**config.mk**
```make
export PLATFORM = asap7
export DESIGN_NAME = fetch_queue_flat
export DESIGN_NICKNAME = d
export VERILOG_FILES = /design/src/rtl/fetch_queue_if.sv /design/src/rtl/fetch_queue.sv /design/src/flat_wrapper.sv
export SDC_FILE = /design/constraint.sdc
export NUM_CORES = 1
export LEC_CHECK = 0
export BUFFER_PORTS_ARGS = -buffer_cell BUFx2_ASAP7_75t_R
export CAP_MARGIN = 20
export CORE_UTILIZATION = 45
export CORNER = BC
export DETAILED_ROUTE_END_ITERATION = 6
export PLACE_DENSITY = 0.67
export SYNTH_ARGS = -nofsm -noshare
export SYNTH_HDL_FRONTEND = slang
export SYNTH_SLANG_ARGS = --single-unit
```
**constraint.sdc**
```tcl
# times in ps, capacitances in fF
create_clock -name clk -period 290 [get_ports clk]
set_input_delay 29 -clock clk [delete_from_list [all_inputs] [get_ports clk]]
set_output_delay 29 -clock clk [all_outputs]
set_load 2 [all_outputs]
```
**src/rtl/fetch_queue_if.sv**
```systemverilog
// Fetch-queue bus bundle: redirect control, instruction-memory read port and
// the decoded-side valid/ready output stream. master = fetch_queue, slave = consumer/memory.
interface fetch_queue_if #(
    parameter int AW = 9,
    parameter int IW = 9
);
    logic [AW-1:0] start_addr;
    logic          redirect;
    logic [AW-1:0] target;
    logic          mem_rd;
    logic [AW-1:0] mem_addr;
    logic [IW-1:0] mem_data;
    logic          out_valid;
    logic          out_ready;
    logic [AW-1:0] out_pc;
    logic [IW-1:0] out_instr;
    logic          halted;

    modport master (
        input  start_addr, redirect, target, mem_data, out_ready,
        output mem_rd, mem_addr, out_valid, out_pc, out_instr, halted
    );

    modport slave (
        output start_addr, redirect, target, mem_data, out_ready,
        input  mem_rd, mem_addr, out_valid, out_pc, out_instr, halted
    );
endinterface

```
**src/rtl/fetch_queue.sv**
```systemverilog
// Instruction prefetch queue: one outstanding memory read, DEPTH-entry FIFO of {pc, instr}.
// Optional halt detection is compiled in with the FETCH_HALT_EN macro.
module fetch_queue #(
    parameter int            AW         = 9,
    parameter int            IW         = 9,
    parameter int            DEPTH      = 4,
    parameter logic [IW-1:0] HALT_INSTR = '1
) (
    input  logic           clk,
    input  logic           start,
    fetch_queue_if.master  bus
);
    localparam int            PW   = $clog2(DEPTH);
    localparam int            CW   = $clog2(DEPTH + 1);
    localparam logic [CW-1:0] FULL = CW'(DEPTH);

    if (DEPTH < 2 || (DEPTH & (DEPTH - 1)) != 0 || $bits(HALT_INSTR) != IW) begin : g_bad_cfg
        $error("fetch_queue: DEPTH must be a power of two >= 2");
    end

    logic [AW-1:0] fpc_q, fpc_d;
    logic [AW-1:0] ipc_q, ipc_d;
    logic          infl_q, infl_d;
    logic [CW-1:0] cnt_q, cnt_d;
    logic [PW-1:0] wr_ptr_q, wr_ptr_d;
    logic [PW-1:0] rd_ptr_q, rd_ptr_d;
    logic [AW-1:0] pc_mem_q    [DEPTH];
    logic [IW-1:0] instr_mem_q [DEPTH];

    logic          issue, push, pop, halt_block;
    logic [CW:0]   occ;

    // Slots already promised to the in-flight read count as occupied, so a
    // returning response always finds room even if nobody pops that cycle.
    always_comb begin
        occ   = {1'b0, cnt_q} + (CW + 1)'(infl_q);
        issue = !start && !bus.redirect && !halt_block && (occ < {1'b0, FULL});
        push  = infl_q && !bus.redirect && !start;
        pop   = bus.out_valid && bus.out_ready;
    end

    always_comb begin
        fpc_d    = fpc_q;
        ipc_d    = ipc_q;
        infl_d   = issue;
        cnt_d    = cnt_q;
        wr_ptr_d = wr_ptr_q;
        rd_ptr_d = rd_ptr_q;
        if (bus.redirect) begin
            fpc_d    = bus.target;
            cnt_d    = '0;
            wr_ptr_d = '0;
            rd_ptr_d = '0;
        end else begin
            if (issue) begin
                fpc_d = fpc_q + 1'b1;
                ipc_d = fpc_q;
            end
            if (push) wr_ptr_d = wr_ptr_q + 1'b1;
            if (pop)  rd_ptr_d = rd_ptr_q + 1'b1;
            case ({push, pop})
                2'b10:   cnt_d = cnt_q + 1'b1;
                2'b01:   cnt_d = cnt_q - 1'b1;
                default: cnt_d = cnt_q;
            endcase
        end
    end

    always_ff @(posedge clk) begin
        if (start) begin
            fpc_q    <= bus.start_addr;
            ipc_q    <= '0;
            infl_q   <= 1'b0;
            cnt_q    <= '0;
            wr_ptr_q <= '0;
            rd_ptr_q <= '0;
        end else begin
            fpc_q    <= fpc_d;
            ipc_q    <= ipc_d;
            infl_q   <= infl_d;
            cnt_q    <= cnt_d;
            wr_ptr_q <= wr_ptr_d;
            rd_ptr_q <= rd_ptr_d;
        end
    end

    always_ff @(posedge clk) begin
        if (push) begin
            pc_mem_q[wr_ptr_q]    <= ipc_q;
            instr_mem_q[wr_ptr_q] <= bus.mem_data;
        end
    end

`ifdef FETCH_HALT_EN
    logic halted_q, halted_d, halt_hit;

    // The halting response also blocks the issue that would overlap it.
    always_comb begin
        halt_hit   = push && (bus.mem_data == HALT_INSTR);
        halted_d   = bus.redirect ? 1'b0 : (halted_q || halt_hit);
        halt_block = halted_q || halt_hit;
    end

    always_ff @(posedge clk) begin
        if (start) halted_q <= 1'b0;
        else       halted_q <= halted_d;
    end

    assign bus.halted = halted_q;
`else
    assign halt_block = 1'b0;
    assign bus.halted = 1'b0;
`endif

    // Output stream: out_pc/out_instr are meaningful only while out_valid;
    // an entry leaves the queue on any edge where out_valid && out_ready.
    assign bus.mem_rd    = issue;
    assign bus.mem_addr  = fpc_q;
    assign bus.out_valid = (cnt_q != '0);
    assign bus.out_pc    = pc_mem_q[rd_ptr_q];
    assign bus.out_instr = instr_mem_q[rd_ptr_q];
endmodule
```
**src/flat_wrapper.sv**
```systemverilog
// flat-port wrapper written by rule: the top's interface ports become plain ports
module fetch_queue_flat 
#(
    parameter int            AW         = 9,
    parameter int            IW         = 9,
    parameter int            DEPTH      = 4,
    parameter logic [IW-1:0] HALT_INSTR = '1
)
  (clk, start, bus_start_addr, bus_redirect, bus_target, bus_mem_data, bus_out_ready, bus_mem_rd, bus_mem_addr, bus_out_valid, bus_out_pc, bus_out_instr, bus_halted);
  fetch_queue_if #(.AW(AW), .IW(IW)) bus_i ();
  input  logic clk;
  input  logic start;
  input wire logic [$bits(bus_i.start_addr)-1:0] bus_start_addr;
  input wire logic [$bits(bus_i.redirect)-1:0] bus_redirect;
  input wire logic [$bits(bus_i.target)-1:0] bus_target;
  input wire logic [$bits(bus_i.mem_data)-1:0] bus_mem_data;
  input wire logic [$bits(bus_i.out_ready)-1:0] bus_out_ready;
  output wire logic [$bits(bus_i.mem_rd)-1:0] bus_mem_rd;
  output wire logic [$bits(bus_i.mem_addr)-1:0] bus_mem_addr;
  output wire logic [$bits(bus_i.out_valid)-1:0] bus_out_valid;
  output wire logic [$bits(bus_i.out_pc)-1:0] bus_out_pc;
  output wire logic [$bits(bus_i.out_instr)-1:0] bus_out_instr;
  output wire logic [$bits(bus_i.halted)-1:0] bus_halted;
  assign bus_i.start_addr = bus_start_addr;
  assign bus_i.redirect = bus_redirect;
  assign bus_i.target = bus_target;
  assign bus_i.mem_data = bus_mem_data;
  assign bus_i.out_ready = bus_out_ready;
  assign bus_mem_rd = bus_i.mem_rd;
  assign bus_mem_addr = bus_i.mem_addr;
  assign bus_out_valid = bus_i.out_valid;
  assign bus_out_pc = bus_i.out_pc;
  assign bus_out_instr = bus_i.out_instr;
  assign bus_halted = bus_i.halted;
  fetch_queue #(.AW(AW), .IW(IW), .DEPTH(DEPTH), .HALT_INSTR(HALT_INSTR)) u_core (.clk(clk), .start(start), .bus(bus_i));
endmodule
```
# [After elaboration in Yosys (flattened, before gate mapping)]
# Memory sizes are Yosys's and may differ from the RTL's. A register that Yosys moved wholly into a read port is not among the register bits.
# Index checks and enable logic that the tools add are counted.
[totals] ff_bits=26 ramBits=72 elab_cells=40 memories=2
[mem_list] name="u_core.instr_mem_q" words=4 word_bits=9 rd=1 rd_clocked_by_memory_dff=1 write_ports=1 line="fetch_queue.sv:28" text="logic [IW-1:0] instr_mem_q [DEPTH];"
[mem_list] name="u_core.pc_mem_q" words=4 word_bits=9 rd=1 rd_clocked_by_memory_dff=1 write_ports=1 line="fetch_queue.sv:27" text="logic [AW-1:0] pc_mem_q [DEPTH];"
[op_classes] add_sub_neg=6 order_cmp=1 n_eq_ne=2 muxes=10 bitwise=1 n_reduce_logical=12
[op_table] operator="2-to-1 mux 9 bit" count=3
[op_table] operator="adder 9 x 1 -> 9 bit, second input constant" count=1
[op_table] operator="2-to-1 mux 2 bit" count=4
[op_table] operator="one-hot mux 3 bit (2 select lines)" count=1
[op_table] operator="nonzero test 3 bit" count=2
[op_table] operator="logical AND 1 bit" count=5
[op_table] operator="adder 2 x 1 -> 2 bit, second input constant" count=2
[op_table] operator="adder 3 x 1 -> 4 bit" count=1
[op_table] operator="less-than comparator 4 x 3 -> 1 bit, second input constant" count=1
[op_table] operator="adder 3 x 1 -> 3 bit, second input constant" count=1
[op_table] operator="subtractor 3 x 1 -> 3 bit, second input constant" count=1
[op_table] operator="== test 2 x 1 -> 1 bit, second input constant" count=1
[op_table] operator="== test 2 bit, second input constant" count=1
[op_table] operator="logical NOT 1 bit" count=2
[op_table] operator="2-to-1 mux 1 bit" count=2
[op_table] operator="AND reduction 2 bit" count=1
[op_table] operator="nonzero test 2 bit" count=1
[op_table] operator="OR reduction 2 bit" count=1
[op_table] operator="NOT 1 bit" count=1

# [Longest topological paths before layout]
# Gate-level depths: netlist of the first run.
[logic_depth] depth_word=6 depth_mapped=7

# [Worst setup path after synthesis of the first run]
# No wires, ideal clock.
[synth_timing] path_type="flip-flop to output port" from="register u_core.cnt_q[2]" to="output bus_mem_rd" arrival_ps=153.4 required_time_ps=261.0 setup_slack_ps=107.6 path_stages_with_launch=5 path_buffers=1 cell_sequence="DFFHQNx1 -> OA31x2 -> NAND2x1 -> BUFx3 -> INVx1"
[synth_between] elab_chain_len=3
[synth_rtl] item="start: declaration" line="fetch_queue.sv:24" text="logic [CW-1:0] cnt_q, cnt_d;"
[synth_rtl] item="start signal: assignment" line="fetch_queue.sv:81" text="cnt_q <= cnt_d;"
[synth_rtl] item="adder 3 x 1 -> 4 bit" line="fetch_queue.sv:36" text="occ = {1'b0, cnt_q} + (CW + 1)'(infl_q);"
[synth_rtl] item="less-than comparator 4 x 3 -> 1 bit" line="fetch_queue.sv:37" text="issue = !start && !bus.redirect && !halt_block && (occ < {1'b0, FULL});"
[synth_rtl] item="logical AND 1 bit" line="fetch_queue.sv:37"
[synth_rtl] item="end: declaration" line="flat_wrapper.sv:18" text="output wire logic [$bits(bus_i.mem_rd)-1:0] bus_mem_rd;"
# Every way passes these cells.

==> impl_metrics.py, run 1 <==
metrics = {
    "yosys": {
        "synth-compound-area-share_pct": 25.9,
        "synth_fa_ha_area_share_pct": 0,
        "syn_nets": 563,
        "syn_area_sq_um": 68.9,
        "yosysWarnings": 1,
        "avgSynthCellArea_sq_um": 0.130,
        "synth_comb_area_leader": "compound AO/OA/AOI/OAI gates",
        "syn-instance-count": 532,
        "yosysSeqAreaShare_pct": 42.3,
        "synth.distinct_cells": 36,
        "synth_xor_area_share_pct": 2.33,
        "ys_ff_latch": 100,
        "synth_simple_gate_area_share_pct": 21.5,
    },
    "sta": {
        "min_period_ps": 271,
        "max_freq_mhz": 3700,
        "finalMaxSlewViolations": 0,
        "slew_headroom_pct": 60.6,
        "finalHoldViolations": 0,
        "whs_ps": 3.22,
        "rsz0062_at_grt": "no",
        "skew_ps": 3.26,
        "fin_crit_sh_pct": 93.3,
        "setup_slack_ps": 19.5,
        "setup_tns_ps": 0,
        "setup_viol": 0,
        "tightest_slew_ps": 126,
    },
    "global_routing": {
        "grt_max_degree": 28,
        "grt_pass1_wl_microns": 2000,
        "grt_pass1_vias": 4384,
        "grt_overflow": 0,
        "track_usage_pct": 7.31,
    },
    "power": {
        "peakVddDrop_uv": 3640,
        "switching_share_pct": 26.1,
        "p_sw_mw": 0.301,
        "total_power_mw": 1.15,
        "intPower_mw": 0.850,
        "clock_power_share_pct": 25.3,
        "leakagePower_nw": 48.4,
        "p_comb_share_pct": 20.3,
        "seq_power_share_pct": 54.4,
        "p_per_area_nw_per_um2": 15100,
    },
    "clock_network": {
        "cts_buffers": 9,
        "cts_resized": 0,
        "cts_max_path_buffers": 2,
        "clockRootBuffer": "BUFx4",
        "htreeDepth": 3,
        "clkTransAtPathRegs_ps": 21,
        "clock-sinks": 100,
        "insertion_delay_ps": 49,
        "cts_tree": "done",
    },
    "floorplanning": {
        "die_w_microns": 14.4,
        "die_h_microns": 14.4,
        "initial_utilization_pct": 46.1,
        "num_rows": 45,
        "die_area_sq_um": 207,
        "core_sq_um": 150,
        "io_pins": 61,
    },
    "route": {
        "drt_wl_total_microns": 1190,
        "drcViolationCount": 0,
        "wl_per_cell_microns": 1.74,
        "vias_per_cell": 6.59,
        "first_pass_iters": 4,
        "drtIter0Drc": 112,
        "via_count": 4497,
        "antenna_left": 0,
    },
    "outcome": {
        "status": "finished clean",
    },
    "finish": {
        "diodes": 0,
        "final_cell_mix": "DFFHQNx1 (99), BUFx2 (74), NAND2x1 (68)",
        "area_growth_pct": 10.3,
        "final_cell_area_sq_um": 76.0,
        "fillCellCount": 808,
        "drive_gt1_share_pct": 39.4,
        "layout.nets": 618,
        "multi_input_area_sq_um": 34.2,
        "regArea_sq_um": 29.2,
        "layout_commonest_cell": "DFFHQNx1",
    },
    "worst_setup_path": {
        "critPathMaxStageDelay_ps": 48,
        "start_kind": "register",
        "arrival_ps": 242,
        "path_cells": "BUFx3, INVx1, OA211x2, AO21x1, BUFx2",
        "critPathRequiredTime_ps": 261,
        "crit_family": "buffers and inverters",
        "critical_path.max_fanout": 19,
        "crit_slowest_cell": "OA211x2",
        "worst_setup_path_end_kind": "output pin",
        "path_class": "register to output pin",
        "critPathBufInv": 3,
    },
    "place": {
        "place_area_sq_um": 73.6,
        "gp_congestion": 0.521,
        "place_ws_ps": 67.9,
        "portBuffers": 59,
        "dpl.hpwl_microns": 833,
    },
    "worst_hold_path": {
        "min_path_type": "primary input to register",
    },
    "job": {
        "cap_viol_max_count": 0,
    },
}
## cells in the mapped netlist
| master | n | share of area [%] |
|---|---|---|
| AND2x2 | 47 | 6.0 |
| AND3x1 | 6 | 0.76 |
| AND4x1 | 3 | 0.44 |
| AO21x1 | 62 | 7.9 |
| AO221x1 | 4 | 0.85 |
| AO22x1 | 2 | 0.38 |
| AO32x1 | 2 | 0.34 |
| AOI21x1 | 20 | 3.4 |
| BUFx12f | 2 | 0.76 |
| BUFx2 | 21 | 2.2 |
| BUFx3 | 7 | 0.89 |
| BUFx4f | 1 | 0.17 |
| BUFx6f | 2 | 0.42 |
| DFFHQNx1 | 100 | 42 |
| INVx1 | 55 | 3.5 |
| NAND2x1 | 68 | 8.6 |
| NAND3x1 | 1 | 0.23 |
| NOR2x1 | 22 | 2.8 |
| NOR2x2 | 1 | 0.21 |
| NOR3x1 | 1 | 0.23 |
| OA211x2 | 29 | 4.9 |
| OA21x2 | 41 | 6.1 |
| OA221x2 | 1 | 0.34 |
| OA31x2 | 2 | 0.63 |
| OA33x2 | 1 | 0.21 |
| OAI21x1 | 4 | 0.68 |
| OAI22x1 | 1 | 0.21 |
| OR2x2 | 5 | 0.63 |
| OR2x6 | 1 | 0.25 |
| OR3x1 | 4 | 0.51 |
| OR4x1 | 3 | 0.44 |
| OR4x2 | 1 | 0.17 |
| OR5x1 | 1 | 0.17 |
| TIELOx1 | 1 | 0.063 |
| XNOR2x2 | 9 | 2.1 |
| XOR2x2 | 1 | 0.23 |
## registers in the layout, summed over array words and instances (netlist names), named ones only
register / flops
u_core.instr_mem_q: 36
u_core.pc_mem_q: 36
u_core.bus.mem_addr: 9
u_core.ipc_q: 9
u_core.cnt_q: 3
u_core.rd_ptr_q: 2
u_core.wr_ptr_q: 2
u_core.infl_q: 1
## metal layers
| metal | up-vias | wire [microns] | GRT usage [%] |
|---|---|---|---|
| M7 | - | 0 | 0 |
| M6 | 0 | 0 | 0 |
| M5 | 0 | 37 | 2.66 |
| M4 | 37 | 82 | 2.09 |
| M3 | 193 | 543 | 13.7 |
| M2 | 2399 | 527 | 17.3 |
| M1 | 1868 | - | - |
## cell families after synthesis
family	count (synthesis)
other	1
AND/OR/NAND/NOR	164
flip-flops	100
AO/OA/AOI/OAI	169
XOR/XNOR	10
buffers and inverters	88
## cell type report
class / instances / share of cell area, %
Clock buffer: 15 / 2.05
Timing Repair Buffer: 77 / 7.75
Clock inverter: 1 / 0.0959
Tie cell: 1 / 0.0576
Multi-Input combinational cell: 343 / 45.0
Inverter: 55 / 3.17
Sequential cell: 100 / 38.4
Tap cell: 90 / 3.45
## worst min-delay path: stages
cell and delay (ps):
BUFx2 11, AND3x1 11, AO221x1 15
## through the flow
stage,util (%),cells
floorplan,-,532
global placement,49.2,655
detailed placement,49.2,655
CTS,50.8,682
global route,50.8,682
finish,50.8,682
## power by group through the flow
stage          clock (mW)  combinational [mW]  sequential [mW]
3_3_place_gp            0               0.230            0.646
4_1_cts             0.297               0.236            0.626
5_1_grt             0.310               0.247            0.628
2_1_floorplan           0               0.179            0.641
3_5_place_dp            0               0.231            0.646
6_report            0.291               0.233            0.626
## worst paths after layout
check | startpoint | to | slack (ps) | cells after the start
worst max-delay path | register | bus_out_pc[0] | 19 | 5
worst min-delay path | bus_target[0] | u_core.bus.mem_addr[0]$_DFFE_PP_ | 3 | 3
worst max register to register | u_core.infl_q$_SDFF_PP0_ | u_core.instr_mem_q[3][2]$_DFFE_PP_ | 81 | 4
worst min register to register | u_core.pc_mem_q[1][3]$_DFFE_PP_ | u_core.pc_mem_q[1][3]$_DFFE_PP_ | 37 | 1
## what timing repair did
action	CTS	global route
setup endpoints to repair	0	0
endpoints found under the hold margin	20	0
setup buffers	0	0
hold buffers	11	0
(Power assumes the default switching activity.)
==> run 2, diff against run 1 <==
--- a/config.mk
+++ b/config.mk
@@ -5,12 +5,13 @@
 export SDC_FILE = /design/constraint.sdc
 export NUM_CORES = 1
 export LEC_CHECK = 0
+export ABC_AREA = 1
 export BUFFER_PORTS_ARGS = -buffer_cell BUFx2_ASAP7_75t_R
 export CAP_MARGIN = 20
 export CORE_UTILIZATION = 45
 export CORNER = BC
 export DETAILED_ROUTE_END_ITERATION = 6
-export PLACE_DENSITY = 0.67
+export PLACE_DENSITY = 0.69
 export SYNTH_ARGS = -nofsm -noshare
 export SYNTH_HDL_FRONTEND = slang
 export SYNTH_SLANG_ARGS = --single-unit
==> run 2 against run 1 <==
- worst hold slack got worse by 0.64 ps
- sequential power fell by 4.3%
- area after synthesis rose by 0.28%
- register-to-register slack improved by 4 ps
- total power fell by 3.2%
- final cell count rose by 2.3%
- non-clock buffer count rose by 7
- cell area rose by 0.94%
- critical path type unchanged
==> impl_metrics.py, run 2 <==
metrics = {
    "sta": {
        "fin_crit_sh_pct": 89.1,
        "tightest_slew_ps": 133,
        "setup_tns_ps": 0,
        "slew_headroom_pct": 58.5,
        "rsz0062_at_grt": "no",
        "setup_viol": 0,
        "finalMaxSlewViolations": 0,
        "skew_ps": 2.87,
        "finalHoldViolations": 0,
        "max_freq_mhz": 3870,
        "min_period_ps": 258,
    },
    "global_routing": {
        "grt_pass1_wl_microns": 1960,
        "grt_overflow": 0,
        "track_usage_pct": 7.19,
        "grt_pass1_vias": 4288,
        "grt_max_degree": 37,
    },
    "yosys": {
        "yosysSeqAreaShare_pct": 42.2,
        "yosysWarnings": 1,
        "synth.most_common_cell": "AO21x1",
        "synth.area.top_cells": "DFFHQNx1 (42%), AO21x1 (16%), NOR2x1 (9.2%)",
        "synth.distinct_cells": 29,
        "syn_nets": 570,
        "syn-instance-count": 539,
        "yosys.area.top_type": "DFFHQNx1",
        "async_reset_ff_share_pct": 0,
        "ys_ff_latch": 100,
        "avgSynthCellArea_sq_um": 0.128,
        "ys.flop_type": "DFFHQNx1",
        "yosys-top-cells-count": "AO21x1 (126), DFFHQNx1 (100), NOR2x1 (73), NAND2x1 (64), INVx1 (47)",
        "syn_area_sq_um": 69.1,
        "synth.top_cell.area_share_pct": 42.2,
    },
    "finish": {
        "layout.nets": 634,
        "multi_input_area_sq_um": 34.6,
        "layout_commonest_cell": "AO21x1",
        "area_growth_pct": 11.0,
        "regArea_sq_um": 29.2,
        "fillCellCount": 758,
        "fin_util_pct": 51.3,
        "final_cell_mix": "AO21x1 (126), DFFHQNx1 (100), BUFx2 (77)",
        "drive_gt1_share_pct": 24.7,
        "largest_registers": "u_core.instr_mem_q (36), u_core.pc_mem_q (36)",
        "diodes": 0,
    },
    "route": {
        "antenna_left": 0,
        "first_pass_iters": 2,
        "via_count": 4440,
        "wl_m3_microns": 519,
        "vias_per_cell": 6.36,
        "drtIter0Drc": 83,
        "top_layer": "M5",
        "wl_m2_microns": 511,
        "drt_wl_total_microns": 1160,
        "wl_m4_microns": 103,
        "wl_per_cell_microns": 1.66,
        "drcViolationCount": 0,
    },
    "place": {
        "gp_congestion": 0.518,
        "portBuffers": 59,
        "dpl.hpwl_microns": 799,
    },
    "power": {
        "leakagePower_nw": 44.9,
        "switching_share_pct": 26.4,
        "p_per_area_nw_per_um2": 14500,
        "seq_power_share_pct": 53.8,
        "intPower_mw": 0.819,
        "clock_power_share_pct": 26.8,
        "p_sw_mw": 0.295,
        "p_comb_share_pct": 19.4,
        "peakVddDrop_uv": 3620,
    },
    "floorplanning": {
        "io_pins": 61,
        "die_w_microns": 14.4,
        "initial_utilization_pct": 46.2,
        "die_h_microns": 14.4,
        "die_area_sq_um": 207,
        "num_rows": 45,
        "core_sq_um": 150,
    },
    "clock_network": {
        "cts_buffers": 9,
        "cts_max_path_buffers": 2,
        "cts_resized": 0,
        "clkTransAtPathRegs_ps": 20,
        "htreeDepth": 3,
        "insertion_delay_ps": 48,
        "cts_tree": "done",
        "clock-sinks": 100,
        "clockRootBuffer": "BUFx4",
    },
    "worst_setup_path": {
        "critPathRequiredTime_ps": 261,
        "worst_setup_path_end_kind": "output pin",
        "critical_path.max_fanout": 19,
        "arrival_ps": 229,
        "path_class": "register to output pin",
        "reg2regPathDepth": 5,
        "start_kind": "register",
    },
    "worst_hold_path": {
        "min_path_type": "primary input to register",
        "holdPathStages": 5,
    },
    "job": {
        "cap_viol_max_count": 0,
    },
    "outcome": {
        "status": "finished clean",
    },
}
==> run 2: cell count changes in the layout (fill, tap and decap cells not counted), sizes merged, moves of 9 or more <==
cell and change:
AO21 +64, NOR2 +53, AND2 -41, OA211 -28, OAI21 +10, AOI211 +9, OA21 -9
==> run 2: final timing paths <==
path	from	endpoint	slack (ps)
worst max register to register	u_core.infl_q$_SDFF_PP0_	u_core.pc_mem_q[1][6]$_DFFE_PP_	86
worst min register to register	u_core.bus.mem_addr[1]$_DFFE_PP_	u_core.bus.mem_addr[1]$_DFFE_PP_	43
worst max-delay path	u_core.cnt_q[0]$_SDFFE_PP0P_	bus_mem_rd	32
worst min-delay path	bus_start_addr[6]	u_core.bus.mem_addr[6]$_DFFE_PP_	3
==> run 2: stage by stage <==
stage                     area, sq um  setup slack [ps]  cells  power [mW]  hold slack (ps)
final                            76.7              31.5    698        1.11             2.58
after global routing             76.7              21.7    698        1.15             2.13
after CTS                        76.7              30.9    698        1.12             1.42
after detailed placement         73.9              52.8    667       0.833             42.4
after global placement           73.9              55.4    667       0.831             42.3
after floorplan                  69.1              98.9    539       0.783             32.6
==> run 2: power by group through the flow <==
stage	Clock (mW)	Combinational, mW	Sequential (mW)
global route	0.317	0.228	0.602
global placement	0	0.212	0.619
CTS	0.302	0.218	0.600
detailed placement	0	0.213	0.620
floorplan	0	0.167	0.616
finish	0.299	0.216	0.599
==> run 2: worst max-delay path, stage by stage (launching register included) <==
cell      delay, ps
DFFHQNx1         51
NOR2x1           22
AO21x1           24
INVx1            18
NAND2x2          31
INVx1            13
BUFx2            17
==> run 2: final cells by class <==
cell class	count	area share, %
inverter	48	2.79
clock buffer	16	2.24
tie	1	0.0570
multi-input combinational	359	45.1
timing repair buffer	84	8.33
tap	90	3.42
sequential	100	38.0
==> run 2: repair_timing <==
item / in CTS / in global routing
setup buffers: 0 / 0
endpoints found under the hold margin: 42 / 0
hold buffers: 15 / 0
==> run 2: cells by family (layout without fill, tap and decap cells) <==
group	Yosys count	after routing	share of synthesized area, %
AO/OA/AOI/OAI	198	198	28.4
AND/OR/NAND/NOR	158	158	21.0
flip-flops	100	100	42.2
buffers and inverters	79	148	7.62
XOR/XNOR	3	3	0.696
other	1	1	0.0633
==> run 2: routing by layer <==
metal | up-vias | global-route usage [%]
M5 | 0 | 2.29
M2 | 2344 | 17.2
M4 | 30 | 2.61
M3 | 176 | 13.2
M6 | 0 | 0
M7 | - | 0
M1 | 1890 | -
==> run 3, diff against run 2 <==
--- a/config.mk
+++ b/config.mk
@@ -5,7 +5,6 @@
 export SDC_FILE = /design/constraint.sdc
 export NUM_CORES = 1
 export LEC_CHECK = 0
-export ABC_AREA = 1
 export BUFFER_PORTS_ARGS = -buffer_cell BUFx2_ASAP7_75t_R
 export CAP_MARGIN = 20
 export CORE_UTILIZATION = 45
==> run 3 against run 2 <==
- sequential share of layout area fell by 0.053 points
- largest cell class unchanged
- wire length rose by 1.4%
- sequential power rose by 4.3%
- die area fell by 0.24%
==> impl_metrics.py, run 3 (same netlist as run 1, synthesis figures left out) <==
metrics = {
    "route": {
        "wl_per_cell_microns": 1.73,
        "wl_m4_microns": 92,
        "via_count": 4489,
        "wl_m3_microns": 553,
        "antenna_left": 0,
        "vias_per_cell": 6.61,
        "wl_m2_microns": 503,
        "top_layer": "M5",
        "first_pass_iters": 4,
        "drtIter0Drc": 105,
        "drcViolationCount": 0,
        "drt_wl_total_microns": 1180,
    },
    "finish": {
        "layout.nets": 615,
        "instances_no_fill": 679,
        "area_growth_pct": 11.5,
        "diodes": 0,
        "drive_gt1_share_pct": 39.0,
        "multi_input_area_sq_um": 34.2,
        "regArea_sq_um": 29.2,
        "fin_util_pct": 51.4,
        "final_cell_mix": "DFFHQNx1 (99), BUFx2 (71), NAND2x1 (68)",
        "layout_commonest_cell": "DFFHQNx1",
        "fillCellCount": 774,
        "final_cell_area_sq_um": 76.9,
        "largest_registers": "u_core.instr_mem_q (36), u_core.pc_mem_q (36)",
    },
    "global_routing": {
        "grt_pass1_wl_microns": 1990,
        "grt_overflow": 0,
        "grt_max_degree": 73,
        "track_usage_pct": 7.27,
        "grt_pass1_vias": 4388,
    },
    "sta": {
        "setup_slack_ps": 22.5,
        "slew_headroom_pct": 59.7,
        "fin_crit_sh_pct": 92.2,
        "tightest_slew_ps": 129,
        "min_period_ps": 267,
        "setup_tns_ps": 0,
        "setup_viol": 0,
        "skew_ps": 3.24,
        "finalMaxSlewViolations": 0,
        "finalHoldViolations": 0,
        "whs_ps": 3.57,
        "max_freq_mhz": 3740,
        "rsz0062_at_grt": "no",
    },
    "floorplanning": {
        "io_pins": 61,
        "die_h_microns": 14.4,
        "die_area_sq_um": 207,
        "num_rows": 45,
        "die_w_microns": 14.4,
        "core_sq_um": 150,
        "initial_utilization_pct": 46.1,
    },
    "worst_setup_path": {
        "worst_setup_path_end_kind": "output pin",
        "arrival_ps": 239,
        "start_kind": "register",
        "path_class": "register to output pin",
        "critical_path.max_fanout": 18,
        "critPathRequiredTime_ps": 261,
    },
    "clock_network": {
        "htreeDepth": 3,
        "cts_max_path_buffers": 2,
        "cts_tree": "done",
        "clock-sinks": 100,
        "cts_buffers": 9,
        "clkTransAtPathRegs_ps": 23,
        "post-cts-setup-buffer-count": 0,
        "clockRootBuffer": "BUFx4",
        "insertion_delay_ps": 49,
    },
    "worst_hold_path": {
        "min_path_type": "primary input to register",
    },
    "place": {
        "place_ws_ps": 61.0,
        "portBuffers": 59,
        "place_area_sq_um": 73.2,
        "gp_congestion": 0.512,
        "numPlacedInstances": 652,
        "dpl.hpwl_microns": 796,
    },
    "job": {
        "cap_viol_max_count": 0,
    },
    "outcome": {
        "status": "finished clean",
    },
    "power": {
        "p_per_area_nw_per_um2": 17000,
        "peakVddDrop_uv": 4550,
        "leakagePower_nw": 49.1,
        "total_power_mw": 1.30,
    },
}
run 3: final cells by class:
cell class	instances	area share, %
tie	1	0.0569
clock buffer	15	3.60
clock inverter	1	0.133
multi-input combinational	343	44.5
timing repair buffer	74	7.17
sequential	100	38.0
tap	90	3.41
inverter	55	3.13
run 3: path summary, 6_finish.rpt:
check | startpoint | to | slack (ps) | cells past startpoint
setup / recovery | u_core.infl_q$_SDFF_PP0_ | bus_mem_rd | 23 | 4
hold / removal | bus_target[0] | u_core.bus.mem_addr[0]$_DFFE_PP_ | 4 | 3
setup reg to reg | u_core.infl_q$_SDFF_PP0_ | u_core.instr_mem_q[3][2]$_DFFE_PP_ | 76 | 4
hold reg to reg | u_core.pc_mem_q[1][3]$_DFFE_PP_ | u_core.pc_mem_q[1][3]$_DFFE_PP_ | 38 | 1
run 3: critical path: stages, from the launching register on:
cell      delay [ps]
DFFHQNx1          66
OA31x2            44
NAND2x1           41
INVx1             16
BUFx2             18
run 3: power breakdown:
group / total, mW / switching [mW] / internal [mW]
Sequential: 0.625 / 0.0360 / 0.589
Clock: 0.446 / 0.181 / 0.265
Combinational: 0.232 / 0.0983 / 0.134
run 3: metal layers:
layer / global-route usage (%) / vias to the layer above
M3: 14.2 / 216
M5: 2.14 / 0
M4: 2.13 / 35
M2: 17.0 / 2376
M1: - / 1862
M6: 0 / 0
M7: 0 / -
run 3: timing repair:
action / in CTS / in global routing
setup endpoints to repair: 0 / 0
gates resized for setup: 0 / 0
hold buffers: 11 / 0
endpoints found under the hold margin: 20 / 0
